The PDK used here is IHP SG13G2 with a modified .lib file: the timing, capacitance and power values were changed, while the .lef, .gds and wire RC files are unchanged. All results below are for the modified .lib, and differ from what the original PDK gives.

$ cat src/rtl/algofoogle_mac.sv
// Nibble-serial OPW x OPW multiplier / MAC with byte-wise accumulator readout.
// Result lands OPW cycles after the last B nibble; no backpressure, strobes are edge-detected levels.
module algofoogle_mac #(
    parameter int OPW  = 8,
    parameter int ACCW = 24
) (
    input  logic       clk,
    input  logic       reset_n,
    input  logic       read,
    input  logic [3:0] nibble,
    input  logic       mode,
    input  logic       out_next,
    input  logic       acc_clr,
    output logic [7:0] result,
    output logic       busy,
    output logic       done
);

    localparam int NN  = OPW / 4;
    localparam int NB  = ACCW / 8;
    localparam int PW  = 2 * OPW;
    localparam int NCW = (NN > 1) ? $clog2(NN) : 1;
    localparam int BCW = $clog2(OPW);
    localparam int BIW = (NB > 1) ? $clog2(NB) : 1;

    typedef enum logic [1:0] {LOAD_A, LOAD_B, CALC, SHOW} state_t;

    state_t          state_q;
    logic            read_q, next_q, mode_q;
    logic [OPW-1:0]  a_q, b_q;
    logic [PW-1:0]   prod_q;
    logic [ACCW-1:0] acc_q;
    logic [NCW-1:0]  nib_cnt_q;
    logic [BCW-1:0]  bit_cnt_q;
    logic [BIW-1:0]  byte_idx_q;

    logic            rd_edge, nx_edge, last_nib;
    logic [OPW-1:0]  a_shift, b_shift;
    logic [PW-1:0]   pp, prod_d;
    logic [ACCW-1:0] acc_d;

    assign rd_edge  = read & ~read_q;
    assign nx_edge  = out_next & ~next_q;
    assign last_nib = (nib_cnt_q == NCW'(NN - 1));
    assign a_shift  = (a_q << 4) | OPW'(nibble);
    assign b_shift  = (b_q << 4) | OPW'(nibble);

    // prod_d includes the current bit so the final edge commits the full product.
    assign pp     = b_q[bit_cnt_q] ? (PW'(a_q) << bit_cnt_q) : '0;
    assign prod_d = prod_q + pp;
    assign acc_d  = mode_q ? (acc_q + ACCW'(prod_d)) : ACCW'(prod_d);

    assign result = acc_q[8*byte_idx_q +: 8];
    assign busy   = (state_q == CALC);
    assign done   = (state_q == SHOW);

    always_ff @(posedge clk or negedge reset_n) begin
        if (!reset_n) begin
            state_q    <= LOAD_A;
            read_q     <= 1'b1;
            next_q     <= 1'b1;
            mode_q     <= 1'b0;
            a_q        <= '0;
            b_q        <= '0;
            prod_q     <= '0;
            acc_q      <= '0;
            nib_cnt_q  <= '0;
            bit_cnt_q  <= '0;
            byte_idx_q <= '0;
        end else begin
            read_q <= read;
            next_q <= out_next;
            case (state_q)
                LOAD_A: begin
                    if (rd_edge) begin
                        a_q <= a_shift;
                        if (last_nib) begin
                            nib_cnt_q <= '0;
                            state_q   <= LOAD_B;
                        end else begin
                            nib_cnt_q <= nib_cnt_q + 1'b1;
                        end
                    end
                end
                LOAD_B: begin
                    if (rd_edge) begin
                        b_q <= b_shift;
                        if (last_nib) begin
                            nib_cnt_q <= '0;
                            mode_q    <= mode;
                            prod_q    <= '0;
                            bit_cnt_q <= '0;
                            state_q   <= CALC;
                        end else begin
                            nib_cnt_q <= nib_cnt_q + 1'b1;
                        end
                    end
                end
                CALC: begin
                    prod_q <= prod_d;
                    if (bit_cnt_q == BCW'(OPW - 1)) begin
                        acc_q      <= acc_d;
                        byte_idx_q <= '0;
                        state_q    <= SHOW;
                    end else begin
                        bit_cnt_q <= bit_cnt_q + 1'b1;
                    end
                end
                SHOW: begin
                    if (nx_edge)
                        byte_idx_q <= (byte_idx_q == BIW'(NB - 1)) ? '0 : byte_idx_q + 1'b1;
                    // A read edge here is already the first nibble of the next A operand.
                    if (rd_edge) begin
                        a_q <= OPW'(nibble);
                        if (NN == 1) begin
                            nib_cnt_q <= '0;
                            state_q   <= LOAD_B;
                        end else begin
                            nib_cnt_q <= NCW'(1);
                            state_q   <= LOAD_A;
                        end
                    end
                end
                default: state_q <= LOAD_A;
            endcase
            if (acc_clr)
                acc_q <= '0;
        end
    end

endmodule

$ cat config.mk
export PLATFORM = ihp-sg13g2
export DESIGN_NAME = algofoogle_mac
export DESIGN_NICKNAME = d
export VERILOG_FILES = /design/src/rtl/algofoogle_mac.sv
export SDC_FILE = /design/constraint.sdc
export NUM_CORES = 1
export LEC_CHECK = 0
export BUFFER_PORTS_ARGS = -buffer_cell sg13g2_buf_4
export CAP_MARGIN = 20
export CORE_AREA = 35 35 182 185
export CTS_CLUSTER_DIAMETER = 30
export CTS_CLUSTER_SIZE = 7
export DETAILED_ROUTE_END_ITERATION = 10
export DIE_AREA = 0 0 217 220
export LIB_FILES = /design/modified/sg13g2_stdcell_typ_1p20V_25C.lib
export PLACE_DENSITY = 0.73
export REMOVE_ABC_BUFFERS = 1
export SYNTH_ARGS = -nofsm -noshare
export SYNTH_HDL_FRONTEND = slang
export SYNTH_SLANG_ARGS = --single-unit
$ cat constraint.sdc
create_clock -name clk -period 4.7 [get_ports clk]
set_clock_uncertainty 0.15 [all_clocks]
set_input_delay 0.94 -clock clk [delete_from_list [all_inputs] [get_ports clk]]
set_output_delay 0.94 -clock clk [all_outputs]
set_load 0.01 [all_outputs]
$ cat ihp-sg13g2_excerpts/config.mk
# Some lines of ihp-sg13g2/config.mk
# A value set with ?= is a default, which the design's own settings replace.
export DONT_USE_CELLS += \
sg13g2_lgcp_1 \
sg13g2_sighold \
sg13g2_slgcp_1 \
sg13g2_dfrbp_2
export MIN_ROUTING_LAYER    ?= Metal2
export MAX_ROUTING_LAYER    ?= Metal5
$ cat ihp-sg13g2_excerpts/tech.lef
# Some lines of ihp-sg13g2/lef/sg13g2_tech.lef
LAYER Metal2
  TYPE ROUTING ;
  DIRECTION VERTICAL ;
  PITCH 0.48 ;
  WIDTH 0.20 ;
END Metal2
LAYER Metal3
  TYPE ROUTING ;
  DIRECTION HORIZONTAL ;
  PITCH 0.42 ;
  WIDTH 0.20 ;
END Metal3
LAYER Metal4
  TYPE ROUTING ;
  DIRECTION VERTICAL ;
  PITCH 0.48 ;
  WIDTH 0.20 ;
END Metal4
LAYER Metal5
  TYPE ROUTING ;
  DIRECTION HORIZONTAL ;
  PITCH 0.42 ;
  WIDTH 0.20 ;
END Metal5
# Some lines of ihp-sg13g2/lef/sg13g2_stdcell.lef
SITE CoreSite
  CLASS CORE ;
  SIZE 0.48 BY 3.78 ;
END CoreSite
$ cat ihp-sg13g2_excerpts/setRC.tcl
# Some lines of ihp-sg13g2/setRC.tcl
# Resistance in kohm and capacitance in pF, per um of wire. Final timing uses extracted values instead.
set_layer_rc -layer Metal2 -resistance 2.53519E-03 -capacitance 1.69121E-04
set_layer_rc -layer Metal3 -resistance 1.54329E-03 -capacitance 1.82832E-04
set_layer_rc -layer Metal4 -resistance 6.31424E-04 -capacitance 1.66454E-04
set_layer_rc -layer Metal5 -resistance 6.84051E-04 -capacitance 8.57431E-05
set_wire_rc -signal -resistance 2.07259E-03 -capacitance 1.73072E-04
set_wire_rc -clock -resistance 2.48603E-03 -capacitance 1.44812E-04
$ cat ihp-sg13g2_excerpts/modified/cells.lib
/* Modified .lib (not the original IHP SG13G2 values) */
/* Excerpt of the modified library that the flow read. It holds, for a selection of cell families,
   the type with the most instances after synthesis (run 1). It also covers part of the worst setup
   path after synthesis (run 1). Some of that path's arcs have their delay table, with only the
   index points near the path's slews and loads. Where several tables fit an arc's edges, the
   slowest sets its delay; tables that set no delay on this path are left out. Further tables are
   examples, with their first few index points only. Other cells, attributes and tables are omitted.
   */
/* /design/modified/sg13g2_stdcell_typ_1p20V_25C.lib (modified) */
library (sg13g2_stdcell_typ_1p20V_25C) {
  delay_model : table_lookup;
  capacitive_load_unit (1,pf);
  leakage_power_unit : "1pW";
  time_unit : "1ns";
  voltage_unit : "1V";
  nom_voltage : 1.2;
  power_lut_template (POWER_7x7ds1) {
    variable_1 : input_transition_time;
    variable_2 : total_output_net_capacitance;
  }
  lu_table_template (TIMING_DELAY_7x7ds1) {
    variable_1 : input_net_transition;
    variable_2 : total_output_net_capacitance;
  }
  power_lut_template (passive_POWER_7x1ds1) {
    variable_1 : input_transition_time;
  }
  cell (sg13g2_a21o_2) {
    area : 14.5152;
    pin (X) {
      direction : "output";
      function : "((A1*A2)+B1)";
      timing () {
        related_pin : "B1";
        timing_sense : positive_unate;
        timing_type : combinational;
        when : "(A1 * !A2)";
        cell_fall (TIMING_DELAY_7x7ds1) {
          index_1 ("0.0186, 0.0966, 0.174");
          index_2 ("0.001, 0.0468, 0.078");
          values ( \
            "0.114585, 0.191056, 0.228206", \
            "0.148442, 0.225241, 0.262621", \
            "0.176407, 0.254367, 0.29183" \
          );
        }
      }
    }
    pin (A1) {
      direction : "input";
      capacitance : 0.00397126;
    }
    pin (A2) {
      direction : "input";
      capacitance : 0.00396256;
    }
    pin (B1) {
      direction : "input";
      capacitance : 0.00376549;
    }
  }
  cell (sg13g2_a21oi_1) {
    area : 9.072;
    cell_leakage_power : 54.949;
    pin (Y) {
      direction : "output";
      function : "!((A1*A2)+B1)";
    }
    pin (A1) {
      direction : "input";
      capacitance : 0.00412907;
    }
    pin (A2) {
      direction : "input";
      capacitance : 0.0041778;
    }
    pin (B1) {
      direction : "input";
      capacitance : 0.00394326;
    }
  }
  cell (sg13g2_and2_1) {
    area : 9.072;
    cell_leakage_power : 122.473;
    pin (X) {
      direction : "output";
      function : "(A*B)";
      timing () {
        related_pin : "B";
        timing_sense : positive_unate;
        timing_type : combinational;
        cell_rise (TIMING_DELAY_7x7ds1) {
          index_1 ("0.0186, 0.0966, 0.174");
          index_2 ("0.001, 0.0234");
          values ( \
            "0.063778, 0.125736", \
            "0.0916038, 0.154273", \
            "0.110574, 0.174321" \
          );
        }
      }
    }
    pin (A) {
      direction : "input";
      capacitance : 0.00251713;
    }
    pin (B) {
      direction : "input";
      capacitance : 0.00251076;
    }
  }
  cell (sg13g2_buf_1) {
    area : 7.2576;
    cell_leakage_power : 47.4363;
    pin (X) {
      direction : "output";
      function : "A";
    }
    pin (A) {
      direction : "input";
      capacitance : 0.00226339;
    }
  }
  cell (sg13g2_buf_4) {
    area : 14.5152;
    pin (X) {
      direction : "output";
      function : "A";
      timing () {
        related_pin : "A";
        timing_sense : positive_unate;
        timing_type : combinational;
        cell_rise (TIMING_DELAY_7x7ds1) {
          index_1 ("0.0966, 0.174, 0.3294");
          index_2 ("0.001, 0.0936");
          values ( \
            "0.0877984, 0.147696", \
            "0.110814, 0.172641", \
            "0.145092, 0.211105" \
          );
        }
      }
    }
    pin (A) {
      direction : "input";
      capacitance : 0.00370215;
    }
  }
  cell (sg13g2_dfrbpq_1) {
    area : 48.9888;
    cell_leakage_power : 306.31;
    pin (Q) {
      direction : "output";
      function : "IQ";
      timing () {
        related_pin : "CLK";
        timing_sense : non_unate;
        timing_type : rising_edge;
        cell_rise (TIMING_DELAY_7x7ds1) {
          index_1 ("0.0186, 0.0966");
          index_2 ("0.001, 0.0234");
          values ( \
            "0.192264, 0.272514", \
            "0.238476, 0.319433" \
          );
        }
      }
    }
    pin (CLK) {
      direction : "input";
      capacitance : 0.00288047;
      internal_power () {
        rise_power (passive_POWER_7x1ds1) {
          index_1 ("0.0186, 0.0966, 0.174");
          values ( \
            "0.00883744, 0.0085284, 0.00854952" \
          );
        }
      }
    }
    pin (D) {
      direction : "input";
      capacitance : 0.0014764;
    }
    pin (RESET_B) {
      direction : "input";
      capacitance : 0.00529013;
    }
    ff (IQ,IQN) {
      clear : "RESET_B'";
      clocked_on : "CLK";
      next_state : "D";
    }
  }
  cell (sg13g2_inv_1) {
    area : 5.4432;
    cell_leakage_power : 51.0326;
    pin (Y) {
      direction : "output";
      function : "!(A)";
      timing () {
        related_pin : "A";
        timing_sense : negative_unate;
        timing_type : combinational;
        cell_rise (TIMING_DELAY_7x7ds1) {
          index_1 ("0.0186, 0.0966, 0.174");
          index_2 ("0.001, 0.0234");
          values ( \
            "0.0294075, 0.121403", \
            "0.0569618, 0.182152", \
            "0.0707268, 0.230273" \
          );
        }
      }
    }
    pin (A) {
      direction : "input";
      capacitance : 0.00309685;
    }
  }
  cell (sg13g2_mux2_1) {
    area : 18.144;
    cell_leakage_power : 147.803;
    pin (X) {
      direction : "output";
      function : "(!S*A0)+(S*A1)";
      timing () {
        related_pin : "S";
        timing_sense : negative_unate;
        timing_type : combinational;
        when : "(A0 * !A1)";
        cell_fall (TIMING_DELAY_7x7ds1) {
          index_1 ("0.0186, 0.0966, 0.174");
          index_2 ("0.001, 0.0234");
          values ( \
            "0.105341, 0.15556", \
            "0.130714, 0.180878", \
            "0.146882, 0.196956" \
          );
        }
      }
      internal_power () {
        related_pin : "S";
        rise_power (POWER_7x7ds1) {
          index_1 ("0.0186, 0.0966, 0.174");
          index_2 ("0.001, 0.0234");
          values ( \
            "0.00835063, 0.00870078", \
            "0.0082666, 0.00859899", \
            "0.00823789, 0.00850515" \
          );
        }
      }
    }
    pin (A0) {
      direction : "input";
      capacitance : 0.00255811;
    }
    pin (A1) {
      direction : "input";
      capacitance : 0.00265384;
    }
    pin (S) {
      direction : "input";
      capacitance : 0.00464629;
    }
  }
  cell (sg13g2_nand2_1) {
    area : 7.2576;
    cell_leakage_power : 42.2477;
    pin (Y) {
      direction : "output";
      function : "!(A*B)";
    }
    pin (A) {
      direction : "input";
      capacitance : 0.00256848;
    }
    pin (B) {
      direction : "input";
      capacitance : 0.00265053;
    }
  }
  cell (sg13g2_nand4_1) {
    area : 10.8864;
    pin (Y) {
      direction : "output";
      function : "!(A*B*C*D)";
      timing () {
        related_pin : "D";
        timing_sense : negative_unate;
        timing_type : combinational;
        cell_fall (TIMING_DELAY_7x7ds1) {
          index_1 ("0.0186, 0.0966, 0.174");
          index_2 ("0.001, 0.0234");
          values ( \
            "0.0738311, 0.232192", \
            "0.0968267, 0.258087", \
            "0.112585, 0.278958" \
          );
        }
      }
    }
    pin (A) {
      direction : "input";
      capacitance : 0.00255522;
    }
    pin (B) {
      direction : "input";
      capacitance : 0.0026792;
    }
    pin (C) {
      direction : "input";
      capacitance : 0.00269587;
    }
    pin (D) {
      direction : "input";
      capacitance : 0.00266941;
    }
  }
  cell (sg13g2_nor2_1) {
    area : 7.2576;
    cell_leakage_power : 62.1926;
    pin (Y) {
      direction : "output";
      function : "!(A+B)";
      timing () {
        related_pin : "A";
        timing_sense : negative_unate;
        timing_type : combinational;
        cell_fall (TIMING_DELAY_7x7ds1) {
          index_1 ("0.174, 0.3294, 0.6408");
          index_2 ("0.001, 0.0234, 0.039");
          values ( \
            "0.0764898, 0.182442, 0.232359", \
            "0.0996944, 0.243857, 0.307421", \
            "0.131015, 0.33417, 0.420634" \
          );
        }
      }
    }
    pin (A) {
      direction : "input";
      capacitance : 0.00383126;
    }
    pin (B) {
      direction : "input";
      capacitance : 0.00367802;
    }
  }
  cell (sg13g2_o21ai_1) {
    area : 9.072;
    cell_leakage_power : 73.4512;
    pin (Y) {
      direction : "output";
      function : "!((A1+A2)*B1)";
      timing () {
        related_pin : "A1";
        timing_sense : negative_unate;
        timing_type : combinational;
        cell_fall (TIMING_DELAY_7x7ds1) {
          index_1 ("0.174, 0.3294");
          index_2 ("0.001, 0.0234");
          values ( \
            "0.104268, 0.239306", \
            "0.129305, 0.295277" \
          );
        }
      }
      internal_power () {
        related_pin : "B1";
        rise_power (POWER_7x7ds1) {
          index_1 ("0.0186, 0.0966");
          index_2 ("0.001, 0.0234");
          values ( \
            "0.000949377, 0.00123727", \
            "0.000863401, 0.00110496" \
          );
        }
      }
    }
    pin (A1) {
      direction : "input";
      capacitance : 0.00354013;
    }
    pin (A2) {
      direction : "input";
      capacitance : 0.00350763;
    }
    pin (B1) {
      direction : "input";
      capacitance : 0.00337011;
    }
  }
  cell (sg13g2_or2_1) {
    area : 9.072;
    cell_leakage_power : 85.0223;
    pin (X) {
      direction : "output";
      function : "(A+B)";
      timing () {
        related_pin : "A";
        timing_sense : positive_unate;
        timing_type : combinational;
        cell_rise (TIMING_DELAY_7x7ds1) {
          index_1 ("0.0186, 0.0966");
          index_2 ("0.001, 0.0234, 0.039");
          values ( \
            "0.0653854, 0.141916, 0.192298", \
            "0.108495, 0.185632, 0.236076" \
          );
        }
      }
    }
    pin (A) {
      direction : "input";
      capacitance : 0.00246875;
    }
    pin (B) {
      direction : "input";
      capacitance : 0.00229712;
    }
  }
  cell (sg13g2_xnor2_1) {
    area : 14.5152;
    cell_leakage_power : 101.279;
    pin (Y) {
      direction : "output";
      function : "!(A^B)";
      timing () {
        related_pin : "B";
        timing_sense : positive_unate;
        timing_type : combinational;
        when : "A";
        cell_fall (TIMING_DELAY_7x7ds1) {
          index_1 ("0.0186, 0.0966, 0.174");
          index_2 ("0.001, 0.0234, 0.039");
          values ( \
            "0.102155, 0.23173, 0.322073", \
            "0.14762, 0.280622, 0.371277", \
            "0.177142, 0.311787, 0.402411" \
          );
        }
      }
    }
    pin (A) {
      direction : "input";
      capacitance : 0.00539692;
    }
    pin (B) {
      direction : "input";
      capacitance : 0.00488478;
    }
  }
}
# results with the modified .lib
# Use of the excerpt's cells after synthesis (run 1)
[synth_cells_by_type]
columns = ["cell_type", "count", "area_um2"]
rows = [
  ["o21ai_1", 86, 780.2],
  ["nor2_1", 71, 515.3],
  ["dfrbpq_1", 67, 3282.2],
  ["nand2_1", 62, 450.0],
  ["buf_1", 57, 413.7],
  ["a21oi_1", 52, 471.7],
  ["inv_1", 49, 266.7],
  ["mux2_1", 34, 616.9],
  ["and2_1", 28, 254.0],
  ["xnor2_1", 20, 290.3],
  ["nand4_1", 9, 98.0],
  ["or2_1", 9, 81.6],
  ["buf_4", 7, 101.6],
  ["a21o_2", 1, 14.5],
  ["other types (22)", 243, 2891.1],
  ["all cells", 795, 10527.9],
]

# Cell delays on the worst setup path before layout (run 1)
# Ideal clock, no wire load.
[synth_launch]
kind = "flip-flop to flip-flop"
launch_clock_arrival_ns = 0.0000
[synth_path_arcs]
columns = ["cell_type", "pins", "edges", "in_slew_ns", "fanout", "load_cap_pF", "arc_delay_ns", "out_arrival_ns"]
rows = [
  ["dfrbpq_1", "CLK->Q", "rise->rise", 0.0000, 1, 0.0087, 0.2088, 0.2088],
  ["buf_8", "A->X", "rise->rise", 0.0575, 8, 0.0433, 0.0713, 0.2801],
  ["mux2_1", "S->X", "rise->fall", 0.0284, 1, 0.0026, 0.1120, 0.3921],
  ["buf_2", "A->X", "fall->fall", 0.0263, 5, 0.0160, 0.0661, 0.4583],
  ["a22oi_1", "A2->Y", "fall->rise", 0.0293, 3, 0.0100, 0.1168, 0.5751],
  ["buf_4", "A->X", "rise->rise", 0.1262, 10, 0.0353, 0.1190, 0.6942],
  ["a22oi_1", "A2->Y", "rise->fall", 0.0432, 1, 0.0026, 0.0641, 0.7582],
  ["buf_2", "A->X", "fall->fall", 0.0480, 6, 0.0301, 0.0890, 0.8473],
  ["a21o_1", "A2->X", "fall->fall", 0.0455, 1, 0.0037, 0.1180, 0.9652],
  ["a21o_2", "B1->X", "fall->fall", 0.0298, 5, 0.0221, 0.1546, 1.1198],
  ["a221oi_1", "B1->Y", "fall->rise", 0.0592, 3, 0.0112, 0.1997, 1.3196],
  ["nor2_1", "A->Y", "rise->fall", 0.2066, 1, 0.0049, 0.1010, 1.4206],
  ["xnor2_1", "B->Y", "fall->fall", 0.0682, 3, 0.0110, 0.1899, 1.6105],
  ["xnor2_1", "B->Y", "fall->fall", 0.1368, 3, 0.0107, 0.2212, 1.8316],
  ["a21oi_1", "A2->Y", "fall->rise", 0.1287, 1, 0.0028, 0.1004, 1.9320],
  ["nand4_1", "D->Y", "rise->fall", 0.0599, 3, 0.0133, 0.1741, 2.1061],
  ["nand3_1", "B->Y", "fall->rise", 0.1690, 2, 0.0124, 0.1079, 2.2140],
  ["a21oi_2", "A2->Y", "rise->fall", 0.0938, 2, 0.0086, 0.0846, 2.2986],
  ["a221oi_1", "A2->Y", "fall->rise", 0.0514, 3, 0.0111, 0.2192, 2.5177],
  ["o21ai_1", "A1->Y", "rise->fall", 0.2041, 1, 0.0036, 0.1251, 2.6428],
  ["buf_4", "A->X", "fall->fall", 0.0724, 8, 0.0349, 0.0873, 2.7302],
  ["nor4_2", "C->Y", "fall->rise", 0.0331, 1, 0.0050, 0.1380, 2.8682],
  ["xor2_1", "B->X", "rise->rise", 0.1351, 1, 0.0026, 0.1788, 3.0469],
  ["and2_1", "B->X", "rise->rise", 0.0746, 1, 0.0015, 0.0851, 3.1320],
]
[synth_path_end]
arrival_time_ns = 3.1320
required_time_ns = 4.4066
slack_ns = 1.2747

# results with the modified .lib
==> results.md, run 1 <==
- Layout Nets: 824
- Clock buffer depth: 2
- Seq cells post-synth: 67
- Clk slew on worst S/H paths: 0.02 ns
- Post_cts resized: 0
- NetSw: 0.001083 W
- Routed wire length: 22,260 µm
- Slowest CP cell: a22oi_1
- Total die area: 0.04774 mm²
- Die Ht: 220 µm
- CTS sink cnt: 67
- First-pass GRT wire length: 35,380 µm
- Crit end category: flop
- Fraction of layout cells with a size suffix above 1: 0.06667
- CTS buffer count: 17
- Failing checks: max-fanout violations
- Rel. slew slack: 0.7919
- Buffers on Ports: 19
- Post-synth top area share: 0.3118
- Setup_tns: 0 ns
- Hold Path Depth: 1
- Number of DRC markers in iteration 0: 405
- Hold Violations, Final: 0
- Power Dens Cells: 234.6 mW/mm²
- Period utilization: 0.9092
- Syn Area/Cell: 13.24 µm²
- Crit Path Category: flop to flop
- Fin. max-slew vios: 0
- Top cell by count, worst path: buf_1
- Fmax: 234.0 MHz
- Initial antenna violation count: 0
- DRT antenna net count: 0
- Sequential share of the synthesized area: 0.3118
- Min Tclk post-route: 4.273 ns
- Top FF cell, synth: dfrbpq_1
- Die W: 217 µm
- CP top delay family: compound AO/OA/AOI/OAI gates
- WL Metal4: 1654 µm
- Pint: 0.001585 W
- Status: complete, but fails checks
- Total gr overflow: 0
- Max cap viols: 0
- Seq pwr share: 0.340
- CTS Root Cell: buf_8
- CP peak stage delay: 0.30 ns
- Yosys top cell by area: dfrbpq_1
- Avg Vias per Cell: 7.148
- Req. time, crit path: 4.63 ns
- Switch share: 0.4057
- GR Util All Layers: 0.06137
- Crit path buf inv count: 6
- Hold_buf cts: 0
- Diode count: 0
- Hold path start: b_q[6]
- Std cell rows: 38
- Metal2 wire length: 11,050 µm
- Most frequent cell after synthesis: o21ai_1
- R2R Path End: acc_q[23]
- Gpl congestion: 0.4837
- Static leakage power: 503.7 nW
- CTS tree: built
- Number of global-route vias before repair: 5,458
- Core area: 0.02110 mm²
- Critical path peak fanout: 8
- Setup Fix Bufs, Post-CTS: 0
- Type of origin of the critical path: flop
- VDD IR max: 4.113 mV
- Synthesized area: 0.01053 mm²
- Pre-antenna DRT Iters: 7
- Worst-skew pair later-pin latency: 0.23 ns
- DP Worst Slack: 0.3765 ns
- Hold Crit Class: flop to flop
- Top cells by count, synth: o21ai_1 (86), nor2_1 (71), dfrbpq_1 (67), nand2_1 (62), buf_1 (57)
- Cell chain of the critical path: buf_1 > nor2_2 > a22oi_1 > buf_1 > a22oi_1 > a21oi_2 > nor2_2 > a21oi_2 > o21ai_1 > buf_1 > xnor2_1 > buf_1 > nor2_1 > nor4_2 > nand4_1 > nand3_1 > a21oi_2 > a221oi_1 > o21ai_1 > buf_4 > buf_1 > nor4_2 > xor2_1 > and2_1
- RSZ-0062 raised after global routing: no
- Gate power share: 0.398
- Distinct cells, synth: 36
- Total number of vias: 5,897
- Synth top area cells: dfrbpq_1 (31%), o21ai_1 (7.4%), mux2_1 (5.9%), nor2_1 (4.9%), a21oi_1 (4.5%)
- Critical path data arrival time: 4.21 ns
- Final setup margin: 0.4266 ns
- TAP cells: 0
- Total power: 0.002668 W
- H-tree depth: 4
- Metal3 routed WL: 9555 µm
- Synth Instances: 795
- Initial Utilization: 0.4991
- Synthesis-to-layout area growth: 8.013%
- Least-Margin Pin Slew: 0.5219 ns
- Io pins: 20
- Hold endpoint: b_q[6]
- Yosys warns: 1
- Clk pwr share: 0.262
- DP Wirelength: 16,970 µm
- Reg2Reg Depth: 24
- R2R Setup Slk: 0.43 ns
- Final setup violation count: 0
- Pin count of the biggest net entering global routing: 17
- RR Startpoint: bit_cnt_q[0]
- Avg WL per Cell: 26.98 µm
- Max-fanout violation count: 1
- Drc violations: 0
[power groups by stage]
stage          Clock [W]  Combinational [W]  Sequential [W]
5_1_grt         0.000737            0.00117        0.000923
2_1_floorplan          0           0.000726        0.000910
3_3_place_gp           0           0.000997        0.000901
3_5_place_dp           0            0.00103        0.000908
6_report        0.000698            0.00106        0.000907
4_1_cts         0.000710            0.00104        0.000906
[cell type report]
type	count	area, µm²
Inverter	50	274.0
Multi-Input combinational cell	599	6278
Timing Repair Buffer	79	718.5
Clock inverter	13	70.76
Sequential cell	67	3282
Fill cell	1177	9725
Clock buffer	17	749.3
[state kept, by name (all words and copies together), names as in the netlist]
name	cells
a_q	8
acc_q	24
b_q	8
bit_cnt_q	3
byte_idx_q	2
last_nib	1
mode_q	1
next_q	1
prod_q	16
read_q	1
state_q	2
[per-layer routing]
layer	track usage	share of wire	vias up
Metal5	0	0	-
Metal4	0.005254	0.074	0
Metal3	0.09307	0.43	296
Metal2	0.1545	0.50	2720
Metal1	-	-	2881
[how the worst max path moves through the flow]
| stage | depth (start not counted) | endpoint | start | slack (ns) |
|---|---|---|---|---|
| 2_1_floorplan | 18 | acc_q[23] | bit_cnt_q[0] | 0.03 |
| 3_3_place_gp | 22 | acc_q[21] | bit_cnt_q[1] | 0.57 |
| 3_5_place_dp | 23 | acc_q[21] | bit_cnt_q[0] | 0.38 |
| 4_1_cts | 23 | acc_q[21] | bit_cnt_q[0] | 0.37 |
| 5_1_grt | 24 | acc_q[21] | bit_cnt_q[0] | 0.14 |
| 6_report | 24 | acc_q[23] | bit_cnt_q[0] | 0.43 |
[placed cells by master, fill, tap and decap left out, types with 6 or more instances in the layout]
master / synthesis / final
a21o_1: 20 / 20
a21oi_1: 52 / 52
a221oi_1: 21 / 21
a22oi_1: 29 / 29
and2_1: 28 / 28
and3_1: 8 / 8
buf_1: 57 / 59
buf_16: 0 / 16
buf_4: 7 / 20
dfrbpq_1: 67 / 67
inv_1: 49 / 62
mux2_1: 34 / 34
mux4_1: 6 / 6
nand2_1: 62 / 62
nand2b_1: 13 / 13
nand3_1: 47 / 47
nand3b_1: 7 / 7
nand4_1: 9 / 9
nor2_1: 71 / 71
nor2b_1: 18 / 18
nor3_1: 21 / 21
o21ai_1: 86 / 86
or2_1: 9 / 9
or3_1: 7 / 7
xnor2_1: 20 / 20
xor2_1: 6 / 6
[logic make-up (layout without fill, tap and decap cells)]
kind of cell,Yosys count,after routing,share of synthesized area
DFF,67,67,0.3118
xor gates and xnor gates,26,26,0.03585
muxes,40,40,0.08031
buffers and inverters,129,159,0.09203
and+or+nand+nor,319,319,0.2699
AOI/OAI and AO/OA,214,214,0.2102
[per-stage QoR]
| stage | utilization | cell area (µm²) | cells | hold slack (ns) |
|---|---|---|---|---|
| 2_1_floorplan | - | 9834 | 716 | 0.1669 |
| 3_3_place_gp | 0.4985 | 10520 | 791 | 0.2048 |
| 3_5_place_dp | 0.4985 | 10520 | 791 | 0.2019 |
| 4_1_cts | 0.5373 | 11340 | 821 | 0.2086 |
| 5_1_grt | 0.5390 | 11370 | 825 | 0.2127 |
| 6_report | 0.5390 | 11370 | 825 | 0.2085 |
Note: power is estimated with default switching activity, not from simulation.
==> inputs of run 2 (changes only) <==
--- a/config.mk
+++ b/config.mk
@@ -5,7 +5,7 @@
 export SDC_FILE = /design/constraint.sdc
 export NUM_CORES = 1
 export LEC_CHECK = 0
-export BUFFER_PORTS_ARGS = -buffer_cell sg13g2_buf_4
+export BUFFER_PORTS_ARGS = -buffer_cell sg13g2_buf_2
 export CAP_MARGIN = 20
 export CORE_AREA = 35 35 182 185
 export CTS_CLUSTER_DIAMETER = 30
@@ -13,8 +13,9 @@
 export DETAILED_ROUTE_END_ITERATION = 10
 export DIE_AREA = 0 0 217 220
 export LIB_FILES = /design/modified/sg13g2_stdcell_typ_1p20V_25C.lib
-export PLACE_DENSITY = 0.73
+export PLACE_DENSITY = 0.66
 export REMOVE_ABC_BUFFERS = 1
+export SKIP_LAST_GASP = 1
 export SYNTH_ARGS = -nofsm -noshare
 export SYNTH_HDL_FRONTEND = slang
 export SYNTH_SLANG_ARGS = --single-unit
# results with the modified .lib
==> results.md, run 2 (synthesized netlist as in run 1, its figures left out) <==
- Post_cts resized: 0
- Critical path data arrival time: 4.24 ns
- Total number of vias: 5,830
- DP Worst Slack: 0.3481 ns
- Type of origin of the critical path: flop
- CTS sink cnt: 67
- Setup_tns: 0 ns
- Final setup margin: 0.3838 ns
- Fin. max-slew vios: 0
- Min Tclk post-route: 4.316 ns
- Buffers on Ports: 19
- First-pass GRT wire length: 35,020 µm
- Die Ht: 220 µm
- Fmax: 231.7 MHz
- Synthesis-to-layout area growth: 7.049%
- Clock buffer depth: 2
- Total die area: 0.04774 mm²
- Gate power share: 0.398
- Post-route cell area: 0.01127 mm²
- Failing checks: max-fanout violations
- RSZ-0062 raised after global routing: no
- Diode count: 0
- Max FFs per register: 24
- Crit end category: flop
- CTS Root Cell: buf_8
- WL Metal4: 1250 µm
- Crit Path Category: flop to flop
- NetSw: 0.001079 W
- Top Registers: acc_q (24), prod_q (16)
- Clk pwr share: 0.260
- Std cell rows: 38
- Pint: 0.001580 W
- Max-fanout violation count: 1
- Avg Vias per Cell: 7.058
- Gpl congestion: 0.4812
- TAP cells: 0
- Drc violations: 0
- Most flops, register: acc_q
- Worst-skew pair later-pin latency: 0.23 ns
- Die W: 217 µm
- Power Dens Cells: 236.0 mW/mm²
- Max cap viols: 0
- Layout Nets: 825
- Initial antenna violation count: 0
- Seq pwr share: 0.341
- Number of global-route vias before repair: 5,498
- DRT antenna net count: 0
- Final setup violation count: 0
- Metal2 wire length: 11,070 µm
- H-tree depth: 4
- Number of fillers in the final layout: 1,199
- Rel. slew slack: 0.7716
- Status: complete, but fails checks
- Core area: 0.02110 mm²
- Placed instance area: 0.01043 mm²
- Clk slew on worst S/H paths: 0.02 ns
- Io pins: 20
- Static leakage power: 504.3 nW
- Switch share: 0.4059
- Final Util: 0.5342
- Metal3 routed WL: 9898 µm
- DP Wirelength: 17,020 µm
- Critical path peak fanout: 7
- Hold slack final: 0.2040 ns
- Pre-antenna DRT Iters: 5
- Register area: 0.003282 mm²
- Avg WL per Cell: 26.92 µm
- Number of DRC markers in iteration 0: 473
- GR Util All Layers: 0.06117
- Least-Margin Pin Slew: 0.5728 ns
- Total gr overflow: 0
- Req. time, crit path: 4.63 ns
- CTS tree: built
- Period utilization: 0.9184
- CTS buffer count: 17
- Fraction of layout cells with a size suffix above 1: 0.06659
- R2R Setup Slk: 0.38 ns
- Routed wire length: 22,230 µm
- Pin count of the biggest net entering global routing: 17
- Hold Crit Class: flop to flop
- Hold Violations, Final: 0
- Initial Utilization: 0.4991
- Multi-input gate area: 0.006278 mm²
- Most frequent cells in the layout: o21ai_1 (86), nor2_1 (71), dfrbpq_1 (67)
- VDD IR max: 8.307 mV
- Commonest non-fill, non-tap cell in the layout: o21ai_1
-- run 2: cell count changes in the layout (fill, tap and decap cells not counted), sizes merged --
cell and delta:
buf +1
-- run 2: per-layer routing --
metal   global-route usage  part of all wire  vias up
Metal3             0.09853              0.45      237
Metal5                   0           0.00067        -
Metal1                   -                 -     2873
Metal4           0.0009059             0.056        6
Metal2              0.1510              0.50     2714
-- run 2: layout make-up --
cell class / instances / share of cell area
clock inverters: 13 / 0.006278
clock buffers: 17 / 0.06648
flip-flops and latches: 67 / 0.2912
inverters: 50 / 0.02431
repair buffers: 80 / 0.05473
multi-input cells: 599 / 0.5570
-- run 2: critical path: stages (launching register included) --
cell      delay, ns
dfrbpq_1       0.29
buf_1          0.13
nor2b_2        0.14
a22oi_1        0.24
buf_1          0.15
a22oi_1        0.32
nor2_2         0.15
nor2_2         0.16
a21oi_2        0.10
o21ai_1        0.16
xnor2_1        0.32
buf_1          0.18
nor2_1         0.10
nor4_2         0.15
nand4_1        0.21
nand3_1        0.12
a21oi_2        0.09
a221oi_1       0.27
o21ai_1        0.12
buf_2          0.10
nor3_1         0.15
xor2_1         0.24
and2_1         0.13
-- run 2: final timing paths --
kind                               to  depth (start not counted)         start
hold / removal             prod_q[10]                          2    prod_q[10]
min in group asynchronous   acc_q[19]                          1       reset_n
hold reg to reg            prod_q[10]                          2    prod_q[10]
max in group asynchronous      a_q[6]                          6       reset_n
setup / recovery            acc_q[20]                         22  bit_cnt_q[2]
setup reg to reg            acc_q[20]                         22  bit_cnt_q[2]
-- run 2: what timing repair did --
| item | 4_1_cts | 5_1_grt |
|---|---|---|
| endpoints found under the setup margin | 0 | 6 |
| hold endpoints to repair | 0 | 0 |
| hold buffers | 0 | 0 |
| setup buffers | 0 | 3 |
-- run 2: through the flow --
| step | power (W) | cells |
|---|---|---|
| after global placement | 0.001904 | 793 |
| after CTS | 0.002650 | 823 |
| final | 0.002659 | 826 |
| after detailed placement | 0.001943 | 793 |
| after global routing | 0.002823 | 826 |
| after floorplan | 0.001637 | 716 |
-- run 2: power by group through the flow --
stage,sequential [W],clock [W],combinational [W]
after global placement,0.000908,0,0.000996
final,0.000908,0.000692,0.00106
after CTS,0.000908,0.000704,0.00104
after floorplan,0.000910,0,0.000726
after global routing,0.000927,0.000728,0.00117
after detailed placement,0.000912,0,0.00103
==> inputs of run 3 (changes only) <==
==> constraint.sdc (replaced) <==
create_clock -name clk -period 4.7 [get_ports clk]
set_clock_uncertainty 0.15 [all_clocks]
set_input_delay 0.94 -clock clk [delete_from_list [all_inputs] [get_ports clk]]
set_output_delay 0.94 -clock clk [all_outputs]
set_load 0.05 [all_outputs]
# results with the modified .lib
==> results.md, run 3 (synthesized netlist as in run 1, its figures left out) <==
- Status: complete, but fails checks
- Failing checks: max-fanout violations
- Setup Fix Bufs, Post-CTS: 0
- RSZ-0062 raised after global routing: no
- CTS buffer count: 17
- DP Worst Slack: 0.3341 ns
- H-tree depth: 4
- Final setup violation count: 0
- Register area: 0.003282 mm²
- Most frequent cells in the layout: o21ai_1 (86), nor2_1 (71), dfrbpq_1 (67)
- Req. time, crit path: 4.63 ns
- Hold slack final: 0.1989 ns
- Die W: 217 µm
- Die Ht: 220 µm
- Hold Crit Class: flop to flop
- Setup_tns: 0 ns
- Total power: 0.002650 W
- Pre-antenna DRT Iters: 5
- VDD IR max: 4.418 mV
- Crit Path Category: flop to flop
- DRT antenna net count: 0
- Max FFs per register: 24
- Power Dens Cells: 235.4 mW/mm²
- Fin. max-slew vios: 0
- Buffers on Ports: 19
- CP peak stage delay: 0.27 ns
- Min Tclk post-route: 4.233 ns
- Core area: 0.02110 mm²
- Post_cts resized: 0
- Routed wire length: 21,920 µm
- Slowest CP cell: dfrbpq_1
- Initial antenna violation count: 0
- Max cap viols: 0
- Most flops, register: acc_q
- Critical path data arrival time: 4.16 ns
- Number of DRC markers in iteration 0: 409
- Total number of vias: 5,686
- Placed cells: 792
- Std cell rows: 38
- CP top delay family: compound AO/OA/AOI/OAI gates
- Number of fillers in the final layout: 1,227
- Final setup margin: 0.4668 ns
- Number of global-route vias before repair: 5,553
- Gpl congestion: 0.4827
- Commonest non-fill, non-tap cell in the layout: o21ai_1
- CTS Root Cell: buf_8
- DP Wirelength: 17,020 µm
- Critical path peak fanout: 8
- CTS tree: built
- Cell chain of the critical path: buf_1 > buf_1 > inv_2 > a22oi_1 > or2_1 > nand3_1 > a21o_2 > a221oi_1 > nor2_1 > xnor2_1 > xnor2_1 > a21oi_1 > nand4_1 > nand3_1 > a21oi_2 > a221oi_1 > o21ai_1 > buf_2 > nor4_2 > xor2_1 > and2_1
- Clock buffer depth: 2
- Diode count: 0
- Multi-input gate area: 0.006278 mm²
- Synthesis-to-layout area growth: 6.910%
- Fmax: 236.2 MHz
- Layout Nets: 823
- Pin count of the biggest net entering global routing: 17
- Post-Layout Cell Count: 824
- Static leakage power: 500.7 nW
- Rel. slew slack: 0.7839
- Top Registers: acc_q (24), prod_q (16)
- Hold Violations, Final: 0
- Max-fanout violation count: 1
- Worst-skew pair later-pin latency: 0.22 ns
- Avg WL per Cell: 26.60 µm
- Drc violations: 0
- First-pass GRT wire length: 35,040 µm
- Clk slew on worst S/H paths: 0.02 ns
- Hold_buf cts: 0
- Crit end category: flop
- Initial Utilization: 0.4991
- Period utilization: 0.9007
- TAP cells: 0
- Total gr overflow: 0
- Least-Margin Pin Slew: 0.5419 ns
- Crit path buf inv count: 4
- Total die area: 0.04774 mm²
- Avg Vias per Cell: 6.900
- GR Util All Layers: 0.06093
- Type of origin of the critical path: flop
- CTS sink cnt: 67
- Io pins: 20
- Fraction of layout cells with a size suffix above 1: 0.06675
==> run 3: changes by cell type in the layout (fill, tap and decap cells not counted) <==
cell	previous run	this run
buf_1	60	58
==> run 3: final timing paths <==
kind                               from    endpoint  slack, ns  cells past startpoint
min in group asynchronous       reset_n    acc_q[1]       0.77                      1
min reg2reg                  prod_q[10]  prod_q[10]       0.20                      2
max in group asynchronous       reset_n   acc_q[12]       2.75                      5
max reg2reg                bit_cnt_q[0]   acc_q[23]       0.47                     21
max                        bit_cnt_q[0]   acc_q[23]       0.47                     21
min                          prod_q[10]  prod_q[10]       0.20                      2
==> run 3: final cells by class <==
type | instances | share of cell area
Sequential cell | 67 | 0.2916
Multi-Input combinational cell | 599 | 0.5577
Clock inverter | 13 | 0.006286
Inverter | 50 | 0.02434
Timing Repair Buffer | 78 | 0.05351
Clock buffer | 17 | 0.06657
==> run 3: worst register-to-register path, delay by kind of cell, from the launching register on <==
kind,cells,stage delay (ns)
AO/OA/AOI/OAI,7,1.31
XOR/XNOR,3,0.70
buffers and inverters,4,0.55
flip-flops,1,0.27
AND/OR/NAND/NOR,7,1.10
==> run 3: power by group <==
| group | internal (W) | switching (W) | total, W |
|---|---|---|---|
| sequential | 0.000783 | 0.000124 | 0.000906 |
| clock | 0.000466 | 0.000222 | 0.000689 |
| combinational | 0.000329 | 0.000726 | 0.00106 |
==> run 3: metal layers <==
layer / global-route usage / wire length (µm)
Metal4: 0.001721 / 988
Metal5: 0 / 0
Metal2: 0.1494 / 11160
Metal3: 0.09831 / 9767
==> run 3: per-stage QoR <==
stage               instance area [µm²]    util
CTS                               11240  0.5328
global route                      11260  0.5335
finish                            11260  0.5335
global placement                  10420  0.4939
floorplan                          9834       -
detailed placement                10420  0.4939
